## src/rtl/pipe_pkg.sv

```systemverilog
// rtl/pipe_pkg.sv - PIPE lane encodings, FSM states and counter helper
package pipe_pkg;

   localparam logic [1:0] PD_P0  = 2'b00;
   localparam logic [1:0] PD_P0S = 2'b01;
   localparam logic [1:0] PD_P1  = 2'b10;
   localparam logic [1:0] PD_P2  = 2'b11;

   localparam logic [2:0] RXSTAT_OK  = 3'b000;
   localparam logic [2:0] RXSTAT_DET = 3'b011;

   localparam int CNT_W = 16;
   typedef logic [CNT_W-1:0] cnt_t;

   typedef enum logic [2:0] {
      RST_WAIT,
      IDLE,
      RATE,
      PD,
      RXDET
   } state_t;

   // Latency counters count down to zero, so an N-cycle wait loads N-1.
   function automatic cnt_t cnt_load(input int n);
      return cnt_t'(n - 1);
   endfunction

endpackage

```

## src/rtl/pipe_phy_lane_responder_if.sv

```systemverilog
// rtl/pipe_phy_lane_responder_if.sv - PIPE lane signal bundle between MAC and PHY
interface pipe_phy_lane_responder_if #(
   parameter int DATA_W = 32,
   parameter int K_W    = 4
);
   logic [1:0]        pipe_powerdown;
   logic [1:0]        pipe_rate;
   logic              pipe_txdetectrx;
   logic              pipe_txelecidle;
   logic [DATA_W-1:0] pipe_txdata;
   logic [K_W-1:0]    pipe_txdatak;
   logic              pipe_phystatus;
   logic [2:0]        pipe_rxstatus;
   logic [DATA_W-1:0] pipe_rxdata;
   logic [K_W-1:0]    pipe_rxdatak;
   logic              pipe_rxvalid;
   logic              pipe_rxelecidle;

   modport master (
      output pipe_powerdown, pipe_rate, pipe_txdetectrx, pipe_txelecidle,
             pipe_txdata, pipe_txdatak,
      input  pipe_phystatus, pipe_rxstatus, pipe_rxdata, pipe_rxdatak,
             pipe_rxvalid, pipe_rxelecidle
   );

   modport slave (
      input  pipe_powerdown, pipe_rate, pipe_txdetectrx, pipe_txelecidle,
             pipe_txdata, pipe_txdatak,
      output pipe_phystatus, pipe_rxstatus, pipe_rxdata, pipe_rxdatak,
             pipe_rxvalid, pipe_rxelecidle
   );
endinterface

```

## src/rtl/pipe_delay_line.sv

```systemverilog
// rtl/pipe_delay_line.sv - fixed-depth shift register with synchronous clear
module pipe_delay_line #(
   parameter int W     = 8,
   parameter int DEPTH = 2
) (
   input  logic         clk,
   input  logic         resetn,
   input  logic [W-1:0] din,
   output logic [W-1:0] dout
);
   logic [W-1:0] stage [DEPTH];

   always_ff @(posedge clk) begin
      if (!resetn) begin
         for (int i = 0; i < DEPTH; i++) stage[i] <= '0;
      end else begin
         stage[0] <= din;
         for (int i = 1; i < DEPTH; i++) stage[i] <= stage[i-1];
      end
   end

   assign dout = stage[DEPTH-1];
endmodule

```

## src/rtl/pipe_phy_lane_responder.sv

```systemverilog
// rtl/pipe_phy_lane_responder.sv - PIPE lane PHY model: PhyStatus handshakes and TX->RX loopback
module pipe_phy_lane_responder
   import pipe_pkg::*;
#(
   parameter int DATA_W       = 32,
   parameter int K_W          = 4,
   parameter int RST_CYCLES   = 8,
   parameter int RXDET_CYCLES = 16,
   parameter int RATE_CYCLES  = 8,
   parameter int PD_CYCLES    = 2,
   parameter int LOOP_LAT     = 2,
   parameter bit RX_PRESENT   = 1'b1
) (
   input  logic                      clk_clk,
   input  logic                      reset_reset_n,
   pipe_phy_lane_responder_if.slave  pipe,
   output logic                      busy
);
   localparam int LW = 1 + K_W + DATA_W;

   state_t     state, state_n;
   cnt_t       cnt, cnt_n;
   logic [1:0] pd_q, pd_n, rate_q, rate_n;
   logic [1:0] pd_tgt, pd_tgt_n, rate_tgt, rate_tgt_n;
   logic       det_armed, det_armed_n;
   logic       done;
   logic       v;
   logic [LW-1:0] loop_in, loop_out;

   always_ff @(posedge clk_clk) begin
      if (!reset_reset_n) begin
         state     <= RST_WAIT;
         cnt       <= cnt_load(RST_CYCLES);
         pd_q      <= PD_P1;
         rate_q    <= 2'b00;
         pd_tgt    <= PD_P1;
         rate_tgt  <= 2'b00;
         det_armed <= 1'b1;
      end else begin
         state     <= state_n;
         cnt       <= cnt_n;
         pd_q      <= pd_n;
         rate_q    <= rate_n;
         pd_tgt    <= pd_tgt_n;
         rate_tgt  <= rate_tgt_n;
         det_armed <= det_armed_n;
      end
   end

   always_comb begin
      state_n     = state;
      cnt_n       = cnt;
      pd_n        = pd_q;
      rate_n      = rate_q;
      pd_tgt_n    = pd_tgt;
      rate_tgt_n  = rate_tgt;
      det_armed_n = det_armed | ~pipe.pipe_txdetectrx;
      done        = (cnt == '0);
      case (state)
         RST_WAIT: begin
            if (done) begin
               state_n = IDLE;
               pd_n    = pipe.pipe_powerdown;
               rate_n  = pipe.pipe_rate;
            end else begin
               cnt_n = cnt - cnt_t'(1);
            end
         end
         IDLE: begin
            // Requests that changed while busy are picked up here on return.
            if (pipe.pipe_rate != rate_q) begin
               state_n    = RATE;
               cnt_n      = cnt_load(RATE_CYCLES);
               rate_tgt_n = pipe.pipe_rate;
            end else if (pipe.pipe_powerdown != pd_q) begin
               state_n  = PD;
               cnt_n    = cnt_load(PD_CYCLES);
               pd_tgt_n = pipe.pipe_powerdown;
            end else if (pipe.pipe_txdetectrx && det_armed && pd_q == PD_P1) begin
               state_n = RXDET;
               cnt_n   = cnt_load(RXDET_CYCLES);
            end
         end
         RATE: begin
            if (done) begin
               state_n = IDLE;
               rate_n  = rate_tgt;
            end else begin
               cnt_n = cnt - cnt_t'(1);
            end
         end
         PD: begin
            if (done) begin
               state_n = IDLE;
               pd_n    = pd_tgt;
            end else begin
               cnt_n = cnt - cnt_t'(1);
            end
         end
         RXDET: begin
            if (done) begin
               state_n     = IDLE;
               det_armed_n = 1'b0;
            end else begin
               cnt_n = cnt - cnt_t'(1);
            end
         end
         default: state_n = RST_WAIT;
      endcase
   end

   assign pipe.pipe_phystatus = (state == RST_WAIT) ||
                                ((state inside {RATE, PD, RXDET}) && done);
   assign pipe.pipe_rxstatus  = (state == RXDET && done && RX_PRESENT) ? RXSTAT_DET : RXSTAT_OK;
   assign busy                = (state != IDLE);

   // Invalid words enter as zeros so leaving IDLE/P0 flushes the pipe behind the last valid word.
   assign v       = (state == IDLE) && (pd_q == PD_P0) && !pipe.pipe_txelecidle;
   assign loop_in = v ? {1'b1, pipe.pipe_txdatak, pipe.pipe_txdata} : '0;

   pipe_delay_line #(.W(LW), .DEPTH(LOOP_LAT)) u_loop (
      .clk    (clk_clk),
      .resetn (reset_reset_n),
      .din    (loop_in),
      .dout   (loop_out)
   );

   assign pipe.pipe_rxvalid    = loop_out[LW-1] && (state != RATE);
   assign pipe.pipe_rxelecidle = ~loop_out[LW-1];
   assign pipe.pipe_rxdatak    = loop_out[DATA_W +: K_W];
   assign pipe.pipe_rxdata     = loop_out[DATA_W-1:0];
endmodule

```

## src/flat_wrapper.sv

```systemverilog
// flat-port wrapper written by rule: the top's interface ports become plain ports
module pipe_phy_lane_responder_flat import pipe_pkg::*;
#(
   parameter int DATA_W       = 32,
   parameter int K_W          = 4,
   parameter int RST_CYCLES   = 8,
   parameter int RXDET_CYCLES = 16,
   parameter int RATE_CYCLES  = 8,
   parameter int PD_CYCLES    = 2,
   parameter int LOOP_LAT     = 2,
   parameter bit RX_PRESENT   = 1'b1
)
  (clk_clk, reset_reset_n, busy, pipe_pipe_powerdown, pipe_pipe_rate, pipe_pipe_txdetectrx, pipe_pipe_txelecidle, pipe_pipe_txdata, pipe_pipe_txdatak, pipe_pipe_phystatus, pipe_pipe_rxstatus, pipe_pipe_rxdata, pipe_pipe_rxdatak, pipe_pipe_rxvalid, pipe_pipe_rxelecidle);
  pipe_phy_lane_responder_if #(.DATA_W(DATA_W), .K_W(K_W)) pipe_i ();
  input  logic clk_clk;
  input  logic reset_reset_n;
  output logic busy;
  input wire logic [$bits(pipe_i.pipe_powerdown)-1:0] pipe_pipe_powerdown;
  input wire logic [$bits(pipe_i.pipe_rate)-1:0] pipe_pipe_rate;
  input wire logic [$bits(pipe_i.pipe_txdetectrx)-1:0] pipe_pipe_txdetectrx;
  input wire logic [$bits(pipe_i.pipe_txelecidle)-1:0] pipe_pipe_txelecidle;
  input wire logic [$bits(pipe_i.pipe_txdata)-1:0] pipe_pipe_txdata;
  input wire logic [$bits(pipe_i.pipe_txdatak)-1:0] pipe_pipe_txdatak;
  output wire logic [$bits(pipe_i.pipe_phystatus)-1:0] pipe_pipe_phystatus;
  output wire logic [$bits(pipe_i.pipe_rxstatus)-1:0] pipe_pipe_rxstatus;
  output wire logic [$bits(pipe_i.pipe_rxdata)-1:0] pipe_pipe_rxdata;
  output wire logic [$bits(pipe_i.pipe_rxdatak)-1:0] pipe_pipe_rxdatak;
  output wire logic [$bits(pipe_i.pipe_rxvalid)-1:0] pipe_pipe_rxvalid;
  output wire logic [$bits(pipe_i.pipe_rxelecidle)-1:0] pipe_pipe_rxelecidle;
  assign pipe_i.pipe_powerdown = pipe_pipe_powerdown;
  assign pipe_i.pipe_rate = pipe_pipe_rate;
  assign pipe_i.pipe_txdetectrx = pipe_pipe_txdetectrx;
  assign pipe_i.pipe_txelecidle = pipe_pipe_txelecidle;
  assign pipe_i.pipe_txdata = pipe_pipe_txdata;
  assign pipe_i.pipe_txdatak = pipe_pipe_txdatak;
  assign pipe_pipe_phystatus = pipe_i.pipe_phystatus;
  assign pipe_pipe_rxstatus = pipe_i.pipe_rxstatus;
  assign pipe_pipe_rxdata = pipe_i.pipe_rxdata;
  assign pipe_pipe_rxdatak = pipe_i.pipe_rxdatak;
  assign pipe_pipe_rxvalid = pipe_i.pipe_rxvalid;
  assign pipe_pipe_rxelecidle = pipe_i.pipe_rxelecidle;
  pipe_phy_lane_responder #(.DATA_W(DATA_W), .K_W(K_W), .RST_CYCLES(RST_CYCLES), .RXDET_CYCLES(RXDET_CYCLES), .RATE_CYCLES(RATE_CYCLES), .PD_CYCLES(PD_CYCLES), .LOOP_LAT(LOOP_LAT), .RX_PRESENT(RX_PRESENT)) u_core (.clk_clk(clk_clk), .reset_reset_n(reset_reset_n), .pipe(pipe_i), .busy(busy));
endmodule
```

## config.mk

```make
export PLATFORM = asap7
export DESIGN_NAME = pipe_phy_lane_responder_flat
export DESIGN_NICKNAME = d
export VERILOG_FILES = /design/src/rtl/pipe_pkg.sv /design/src/rtl/pipe_phy_lane_responder_if.sv /design/src/rtl/pipe_delay_line.sv /design/src/rtl/pipe_phy_lane_responder.sv /design/src/flat_wrapper.sv
export SDC_FILE = /design/constraint.sdc
export NUM_CORES = 1
export LEC_CHECK = 0
export BUFFER_PORTS_ARGS = -buffer_cell BUFx2_ASAP7_75t_R
export CORE_MARGIN = 0.75
export CORE_UTILIZATION = 53
export CORNER = BC
export CTS_CLUSTER_SIZE = 40
export DETAILED_ROUTE_END_ITERATION = 8
export PLACE_DENSITY = 0.78
export SKIP_CTS_REPAIR_TIMING = 1
export SYNTH_ARGS = -nofsm -noshare
export SYNTH_HDL_FRONTEND = slang
export SYNTH_SLANG_ARGS = --single-unit
```

## constraint.sdc

```tcl
# times in ps, capacitances in fF
create_clock -name clk_clk -period 235 [get_ports clk_clk]
set_input_delay 47 -clock clk_clk [delete_from_list [all_inputs] [get_ports clk_clk]]
set_output_delay 47 -clock clk_clk [all_outputs]
set_load 0.5 [all_outputs]
```

# After elaboration in Yosys (flattened, before gate mapping)
# Memory sizes are Yosys's and may differ from the RTL's.
# Cells that the tools add are included.
# word_totals
ff_bits,28
mem_bits_rw,74
out_inout_bits,43
word_cells,77
n_memories,1
# op_classes
add_sub_neg,1
n_eq_ne,15
n_mux,24
bitwise,6
reduce_logical,23
# mem_list
memory,depth,width,read_ports,rd_ports_with_merged_regs,write_ports,line_no,text
u_core.u_loop.stage,2,37,2,0,2,pipe_delay_line.sv:11,logic [W-1:0] stage [DEPTH];
# ops
cell,n
2-to-1 mux 37 bit,3
2-to-1 mux 16 bit,4
case mux 16 bit (2 select lines),1
zero test 16 bit,1
"subtractor 16 x 1 -> 16 bit, second input constant",1
2-to-1 mux 3 bit,4
AND reduction 3 bit,4
2-to-1 mux 2 bit,5
"!= test 2 x 1 -> 1 bit, second input constant",4
case mux 2 bit (2 select lines),2
logical AND 1 bit,7
"== test 3 x 2 -> 1 bit, second input constant",2
case mux 3 bit (2 select lines),1
nonzero test 2 bit,3
2-to-1 mux 1 bit,4
!= test 2 bit,2
"!= test 4 x 1 -> 1 bit, second input constant",1
AND reduction 2 bit,2
OR reduction 4 bit,1
"== test 3 x 1 -> 1 bit, second input constant",1
"== test 3 bit, second input constant",1
zero test 3 bit,1
"!= test 3 x 1 -> 1 bit, second input constant",1
"!= test 3 x 2 -> 1 bit, second input constant",1
8 further kinds,12

# Depth between registers and ports, before layout
# Gate-level depths: netlist (run 1).
# depth
word_depth,6
ltp_mapped,8
mapped_depth_nobuf,6

# Modules after synthesis
# From an unflattened synthesis (run 1), not the netlist that was laid out.
# hier_totals
cells_unflattened,521
area_unflattened_um2,69.736
# by_module_without_submodules
mod,n_inst,cells_each,area_per_inst_um2,seq_area_each_um2
pipe_delay_line,1,267,39.395,21.578
pipe_phy_lane_responder,1,254,30.341,8.165

# Worst setup path before layout (run 1)
# No wires, ideal clock.
# synth_path
path_kind,reg2reg
from,register u_core.cnt[0]
to,register u_core.cnt[13]
setup_time_ps,15.3
arrival_ps,189.8
required_ps,219.7
setup_slack_ps,30.0
path_stages_with_launch,7
path_cell_list,DFFHQNx1 -> AND5x2 -> AND3x4 -> AO21x1 -> BUFx6f -> AO21x2 -> AO221x2
# synth_between
elab_chain_len,3
elab_cells_between_ends,6
cone_classes,add/sub (1); eq/ne (1); mux (2); reduce/logical (2)
# synth_rtl
item,line_no,text
from (decl),pipe_phy_lane_responder.sv:22,"cnt_t cnt, cnt_n;"
from (signal assigned),pipe_phy_lane_responder.sv:33,cnt <= cnt_load(RST_CYCLES);
from (signal assigned),pipe_phy_lane_responder.sv:41,cnt <= cnt_n;
subtractor 16 x 1 -> 16 bit / zero test 16 bit (equally long branches),-,
2-to-1 mux 16 bit / != test 2 bit (equally long branches),-,
case mux 16 bit (2 select lines) / AND reduction 3 bit (equally long branches),-,
# Parallel ways exist; a longest one is shown, timed or not. The select of a mux whose other input is x is not followed.
# A chain may end at the register's enable or synchronous reset.

# Worst setup path after layout (run 1)
# layout_path
from,register u_core.cnt[11]
to,output pipe_pipe_phystatus
# layout_between
elab_chain_len,3
# layout_rtl
item,line_no,text
zero test 16 bit,pipe_phy_lane_responder.sv:58,done = (cnt == '0);
logical AND 1 bit,pipe_phy_lane_responder.sv:113,"((state inside {RATE, PD, RXDET}) && done);"
logical OR 1 bit,pipe_phy_lane_responder.sv:112,assign pipe.pipe_phystatus = (state == RST_WAIT) ||
to (decl),flat_wrapper.sv:24,output wire logic [$bits(pipe_i.pipe_phystatus)-1:0] pipe_pipe_phystatus;
# No other way between the ends.

==> metrics.log, run 1 <==
INFO  metric switching_share_of_total_power = 0.310
INFO  metric timing.clock.skew = 3.53 ps
INFO  metric setup_viol_count_final = 3
INFO  metric arrival = 212 ps
INFO  metric design.die.area = 149 um2
INFO  metric ir_drop = 13700 uV
INFO  metric final_period_minus_worst_setup_slack = 259 ps
INFO  metric synthFlopType = DFFHQNx1_ASAP7_75t_R
INFO  metric drive_gt1_frac = 0.449
INFO  metric floorplan.rows = 39
INFO  metric groute.layer.m3.usage = 0.153
INFO  metric m2_grt_util = 0.175
INFO  metric synth_seq_cells = 102
INFO  metric area_of_the_core_region = 113 um2
INFO  metric synth_async_sr_flop_share = 0
INFO  metric use_m4 = 0.0297
INFO  metric busiest_layer = M2
INFO  metric worstSetupStartpointType = flip-flop
INFO  metric wl_per_cell = 1.65 um
INFO  metric syn-cell-area = 60.8 um2
INFO  metric violations = setup timing
INFO  metric totalWireLength = 1000 um
INFO  metric nets = 568
INFO  metric synth-adder-area-share = 0
INFO  metric clock_latency_on_the_worst_skew_pair = 49 ps
INFO  metric synth_sequential_area_ratio = 0.489
INFO  metric hold_path_depth = 2
INFO  metric cts_htree_levels = 3
INFO  metric vias_per_inst = 6.28
INFO  metric fp.dieW = 12.2 um
INFO  metric layout.cells.most_common = DFFHQNx1_ASAP7_75t_R
INFO  metric post_synth_inst_count = 448
INFO  metric worst_slew_pin_slew = 75.0 ps
INFO  metric dr_total_vias = 3804
INFO  metric timing.slew.headroom = 0.766
INFO  metric power.combinational.fraction = 0.295
INFO  metric fmax = 3870 MHz
INFO  metric ctsLongestPathBuffers = 2
INFO  metric number_of_cells_on_the_critical_path = 6
INFO  metric drt_first_pass_iters = 4
INFO  metric fillers = 530
INFO  metric layout_setup_ws = -23.7 ps
INFO  metric ff2ff_setup_slack = 14 ps
INFO  metric synth_top_cell_area_share = 0.489
INFO  metric synth_nets = 492
INFO  metric grt_first_pass_wirelength = 1550 um
INFO  metric rsz0062_at_grt = yes
INFO  metric setup.worst_path.end_class = output pin
INFO  metric clk_network_pwr_share = 0.261
INFO  metric place_hpwl = 707 um
INFO  metric yosysTopAreaCell = DFFHQNx1_ASAP7_75t_R
INFO  metric synth_compound_area_frac = 0.128
INFO  metric cellInternalPower = 1.12 mW
INFO  metric start_util = 0.540
INFO  metric synthXorXnorAreaFrac = 0.0132
INFO  metric netlist_top_cells_area = DFFHQNx1_ASAP7_75t_R (49%), AND2x2_ASAP7_75t_R (7.8%), NOR2x1_ASAP7_75t_R (6.9%)
INFO  metric antenna_violating_nets_post_route = 0
INFO  metric clock_tree_from_tritoncts = done
INFO  metric grt_remaining_overflow = 0
INFO  metric number_of_remaining_drc_errors = 0
INFO  metric cellPowerDensity = 23000 mW/mm2
INFO  metric die_ht = 12.2 um
INFO  metric mostFrequentLayoutCells = DFFHQNx1_ASAP7_75t_R (100), BUFx2_ASAP7_75t_R (85), INVx1_ASAP7_75t_R (57)
INFO  metric synthDistinctLibCells = 40
INFO  metric combinational_family_with_the_most_area_after_synthesis = simple AND/OR/NAND/NOR gates
INFO  metric flow.area_growth_from_synthesis = 16.2%
INFO  metric hold_class = input port to flip-flop
INFO  metric ios = 87
INFO  metric number_of_global_route_vias_before_repair = 3492
INFO  metric dr.first_iter.drc_count = 150
INFO  metric timing.final.hold_violations = 0
INFO  metric status = finished with violations
INFO  metric cpMaxStageDelayCell = DFFHQNx1_ASAP7_75t_R
INFO  metric timing_max_transition_violations_final = 0
INFO  metric post_synth_and_or_nand_nor_area_fraction = 0.249
INFO  metric gr-usage-all-layers = 0.0812
INFO  metric finalWeightedCongestion = 0.600
INFO  metric reg2reg_path_depth = 7
INFO  metric power.net_switching = 503 uW
INFO  metric timing.max_cap.violations = 0
INFO  metric power.leakage = 46.3 nW
INFO  metric max_stage_delay = 47 ps
INFO  metric port_buffers = 85
INFO  metric hold_worst_slack = 7.53 ps
INFO  metric critical_path.n_buffers_inverters = 1
INFO  metric clk_pin_slew = 23 ps
INFO  metric numClockSinks = 102
INFO  metric synth.yosys.warnings = 1
INFO  metric cts_inserted_buffers = 9
INFO  metric design_area = 70.6 um2
INFO  metric clock-root-buffer = BUFx4_ASAP7_75t_R
INFO  metric critPathRequiredTime = 188 ps
INFO  metric crit_path_cell_trace = AND5x2 > AND3x4 > AND3x1 > OA21x2 > AO21x1 > BUFx3
INFO  metric syn_area_per_cell = 0.136 um2
INFO  metric grt_start_max_net_pins = 38
INFO  metric crit_path_max_fanout = 4
INFO  metric path_delay_family = simple AND/OR/NAND/NOR gates
INFO  metric critPathKind = flip-flop to output pin
INFO  metric antennaDiodeCount = 0
INFO  metric dpl_cell_area = 66.2 um2
INFO  metric fin_crit_sh = 1.10
INFO  metric p_seq_frac = 0.444
cells in the mapped netlist, types with 4 or more instances:
master and n:
DFFHQNx1_ASAP7_75t_R 102, INVx1_ASAP7_75t_R 59, AND2x2_ASAP7_75t_R 54, BUFx2_ASAP7_75t_R 50
NOR2x1_ASAP7_75t_R 48, AND3x1_ASAP7_75t_R 15, AO21x1_ASAP7_75t_R 13, NAND2x1_ASAP7_75t_R 13
AND4x1_ASAP7_75t_R 12, OA211x2_ASAP7_75t_R 9, OA21x2_ASAP7_75t_R 7, AO32x1_ASAP7_75t_R 6
AOI211x1_ASAP7_75t_R 5, AOI21x1_ASAP7_75t_R 5, BUFx3_ASAP7_75t_R 5, OR3x1_ASAP7_75t_R 5
OA31x2_ASAP7_75t_R 4, XOR2x2_ASAP7_75t_R 4
final cells by class:
cell class	instances	area [um2]	area share
sequential	102	29.8	0.422
clock inverter	4	0.642	0.00909
tie	1	0.0437	0.000619
inverter	60	2.67	0.0378
tap	78	2.27	0.0322
multi-input combinational	226	23.8	0.338
timing repair buffer	124	9.78	0.139
clock buffer	11	1.59	0.0225
worst paths after layout:
| path | endpoint | start |
|---|---|---|
| min reg2reg | u_core.u_loop.stage[0][69] | u_core.u_loop.stage[0][32] |
| max | pipe_pipe_phystatus | u_core.cnt[11] |
| max reg2reg | u_core.cnt[3] | u_core.cnt[11] |
| min | u_core.u_loop.stage[0][14] | pipe_pipe_txdata[14] |
per-layer routing:
metal  up-vias  wire (um)
M7           -          2
M6           2          0
M5           2         55
M4          67        105
M3         258        476
M2        1927        360
M1        1548          -
state kept, by name, indices dropped and copies added (netlist names):
register             cells
u_core.cnt              16
u_core.det_armed         1
u_core.pd_q              2
u_core.pd_tgt            2
u_core.rate_q            2
u_core.rate_tgt          2
u_core.state             3
u_core.u_loop.stage     74
worst register-to-register path: stages (launching register included):
cell,delay [ps]
DFFHQNx1_ASAP7_75t_R,47
AND5x2_ASAP7_75t_R,35
AND3x4_ASAP7_75t_R,23
BUFx3_ASAP7_75t_R,16
AO21x1_ASAP7_75t_R,29
BUFx3_ASAP7_75t_R,24
AO221x1_ASAP7_75t_R,21
AO32x1_ASAP7_75t_R,18
cells by family (layout without fill, tap and decap cells):
logic type / Yosys count / in the layout
xor+xnor: 5 / 5
buf+inv: 119 / 199
other cells: 1 / 1
compound gates: 62 / 62
flops: 102 / 102
simple gates: 159 / 159
through the flow:
stage / std cells / setup TNS (ps) / total power, mW / util / setup WS, ps
2_1_floorplan: 448 / 0 / 1.11 / - / 30.0
3_3_place_gp: 569 / 0 / 1.16 / 0.588 / 18.9
3_5_place_dp: 569 / 0 / 1.16 / 0.588 / 17.2
4_1_cts: 584 / -119 / 1.56 / 0.608 / -33.8
5_1_grt: 606 / -81.4 / 1.67 / 0.627 / -27.5
6_report: 606 / -66.9 / 1.62 / 0.627 / -23.7
power by group through the flow:
stage / Sequential [mW] / Combinational, mW / Clock, mW
global route: 0.722 / 0.496 / 0.447
floorplan: 0.750 / 0.359 / 0
detailed placement: 0.746 / 0.414 / 0
finish: 0.720 / 0.478 / 0.423
global placement: 0.746 / 0.410 / 0
CTS: 0.718 / 0.416 / 0.428
(Power assumes the default switching activity.)
==> inputs of run 2 (changes only) <==
--- a/config.mk
+++ b/config.mk
@@ -13,6 +13,7 @@
 export DETAILED_ROUTE_END_ITERATION = 8
 export PLACE_DENSITY = 0.78
 export SKIP_CTS_REPAIR_TIMING = 1
+export SKIP_LAST_GASP = 1
 export SYNTH_ARGS = -nofsm -noshare
 export SYNTH_HDL_FRONTEND = slang
 export SYNTH_SLANG_ARGS = --single-unit
==> constraint.sdc (replaced) <==
# times in ps, capacitances in fF
create_clock -name clk_clk -period 280 [get_ports clk_clk]
set_input_delay 56 -clock clk_clk [delete_from_list [all_inputs] [get_ports clk_clk]]
set_output_delay 56 -clock clk_clk [all_outputs]
set_load 0.5 [all_outputs]
==> metrics.log, run 2 (synthesis gave the netlist of run 1 again) <==
INFO  metric fp.dieW = 12.2 um
INFO  metric worstHoldStart = pipe_pipe_txdata[18]
INFO  metric reg2reg_path_depth = 5
INFO  metric largest_reg_flops = 74
INFO  metric timing.slew.headroom = 0.691
INFO  metric place.detailed.instances = 559
INFO  metric reg_top3 = u_core.u_loop.stage (74), u_core.cnt (16), u_core.state (3)
INFO  metric worstHoldEndpoint = u_core.u_loop.stage[0][18]
INFO  metric clock-root-buffer = BUFx4_ASAP7_75t_R
INFO  metric gr-usage-all-layers = 0.0798
INFO  metric critPathKind = flip-flop to output pin
INFO  metric fmax = 3650 MHz
INFO  metric totalPowerFinal = 1.31 mW
INFO  metric grt_start_max_net_pins = 38
INFO  metric design.die.area = 149 um2
INFO  metric dr.first_iter.drc_count = 117
INFO  metric dr_total_vias = 3580
INFO  metric layout.cells.most_common = DFFHQNx1_ASAP7_75t_R
INFO  metric start_util = 0.540
INFO  metric area_of_the_core_region = 113 um2
INFO  metric die_ht = 12.2 um
INFO  metric antenna_violating_nets_post_route = 0
INFO  metric place_ws = 39.2 ps
INFO  metric worstSetupStartpointType = flip-flop
INFO  metric setup-tns-final = 0 ps
INFO  metric setup_viol_count_final = 0
INFO  metric max_flop_register = u_core.u_loop.stage
INFO  metric floorplan.rows = 39
INFO  metric power.leakage = 43.7 nW
INFO  metric number_of_remaining_drc_errors = 0
INFO  metric flow.area_growth_from_synthesis = 13.2%
INFO  metric grt_remaining_overflow = 0
INFO  metric setup.worst_path.end_class = output pin
INFO  metric clock_latency_on_the_worst_skew_pair = 50 ps
INFO  metric drt_first_pass_iters = 4
INFO  metric ios = 87
INFO  metric totalWireLength = 930 um
INFO  metric clk_pin_slew = 24 ps
INFO  metric finalWeightedCongestion = 0.566
INFO  metric numClockSinks = 102
INFO  metric wl_per_cell = 1.59 um
INFO  metric post_layout_cell_count = 585
INFO  metric arrival = 218 ps
INFO  metric timing.clock.skew = 3.72 ps
INFO  metric fin_crit_sh = 0.978
INFO  metric layout_setup_ws = 6.05 ps
INFO  metric final_period_minus_worst_setup_slack = 274 ps
INFO  metric status = complete, no violations
INFO  metric timing.max_cap.violations = 0
INFO  metric critical_path.reg2reg.startpoint = u_core.pd_q[0]
INFO  metric cts_htree_levels = 3
INFO  metric worst_slew_pin_slew = 98.7 ps
INFO  metric ir_drop = 9180 uV
INFO  metric clock_tree_from_tritoncts = done
INFO  metric ctsLongestPathBuffers = 2
INFO  metric drive_gt1_frac = 0.434
INFO  metric vias_per_inst = 6.12
INFO  metric ff2ff_setup_slack = 58 ps
INFO  metric hold_class = input port to flip-flop
INFO  metric cts_inserted_buffers = 9
INFO  metric port_buffers = 85
INFO  metric antennaDiodeCount = 0
INFO  metric hold_path_depth = 2
INFO  metric timing.final.hold_violations = 0
INFO  metric timing_max_transition_violations_final = 0
INFO  metric rsz0062_at_grt = no
INFO  metric place_hpwl = 674 um
INFO  metric mostFrequentLayoutCells = DFFHQNx1_ASAP7_75t_R (94), BUFx2_ASAP7_75t_R (87), INVx1_ASAP7_75t_R (58)
INFO  metric worstSetupStartpoint = u_core.cnt[10]
INFO  metric critPathRequiredTime = 224 ps
INFO  metric cellPowerDensity = 19000 mW/mm2
INFO  metric grt_first_pass_wirelength = 1540 um
INFO  metric worstReg2RegEnd = u_core.cnt[13]
INFO  metric crit_path_max_fanout = 7
INFO  metric number_of_global_route_vias_before_repair = 3429
INFO  metric nets = 546
## run 2: cell types whose count changed in the layout (fill, tap and decap cells not counted), sizes merged
cell	delta
INV	-2
BUF	-20
CKINVDC	+1
## run 2: power by group
part | switching, mW | internal (mW) | leakage [nW]
sequential | 0.0274 | 0.587 | 16.9
combinational | 0.184 | 0.147 | 25.1
clock | 0.194 | 0.169 | 1.76
## run 2: worst max-delay path by stage
| stage | end | slack [ps] | cells after the start |
|---|---|---|---|
| 6_report | pipe_pipe_phystatus | 6 | 6 |
| 5_1_grt | pipe_pipe_phystatus | 0.1 | 6 |
| 4_1_cts | pipe_pipe_phystatus | -5 | 6 |
| 2_1_floorplan | pipe_pipe_rxstatus[1] | 68 | 5 |
| 3_5_place_dp | u_core.cnt[13] | 39 | 6 |
| 3_3_place_gp | u_core.cnt[13] | 42 | 6 |
## run 2: worst max-delay path: stages (launching register included)
cell and delay [ps]:
DFFHQNx1_ASAP7_75t_R 47, AND5x2_ASAP7_75t_R 36, AND3x4_ASAP7_75t_R 27, AND3x1_ASAP7_75t_R 19, OA21x2_ASAP7_75t_R 15, AO21x1_ASAP7_75t_R 11, BUFx2_ASAP7_75t_R 12
## run 2: per-layer routing
metal / routed length [um] / up-vias / track usage / part of all wire
M4: 96 / 59 / 0.0340 / 0.10
M2: 351 / 1804 / 0.174 / 0.38
M3: 432 / 212 / 0.149 / 0.46
M7: 0 / - / 0 / 0
M6: 0 / 0 / 0 / 0
M5: 49 / 0 / 0.0374 / 0.053
M1: - / 1505 / - / -
## run 2: cell type report
| type | count | area [um2] |
|---|---|---|
| Fill cell | 551 | 43.8 |
| Timing Repair Buffer | 102 | 7.74 |
| Sequential cell | 102 | 29.9 |
| Tap cell | 78 | 2.27 |
| Inverter | 60 | 2.65 |
| Multi-Input combinational cell | 226 | 23.7 |
| Clock buffer | 13 | 1.74 |
| Clock inverter | 3 | 0.787 |
| Tie cell | 1 | 0.0437 |
## run 2: through the flow
step / util / instance area (um2) / hold slack [ps]
floorplan: - / 60.8 / 32.8
global placement: 0.580 / 65.3 / 32.9
detailed placement: 0.580 / 65.3 / 33.1
CTS: 0.602 / 67.8 / 15.3
global route: 0.611 / 68.8 / 12.4
finish: 0.611 / 68.8 / 15.5
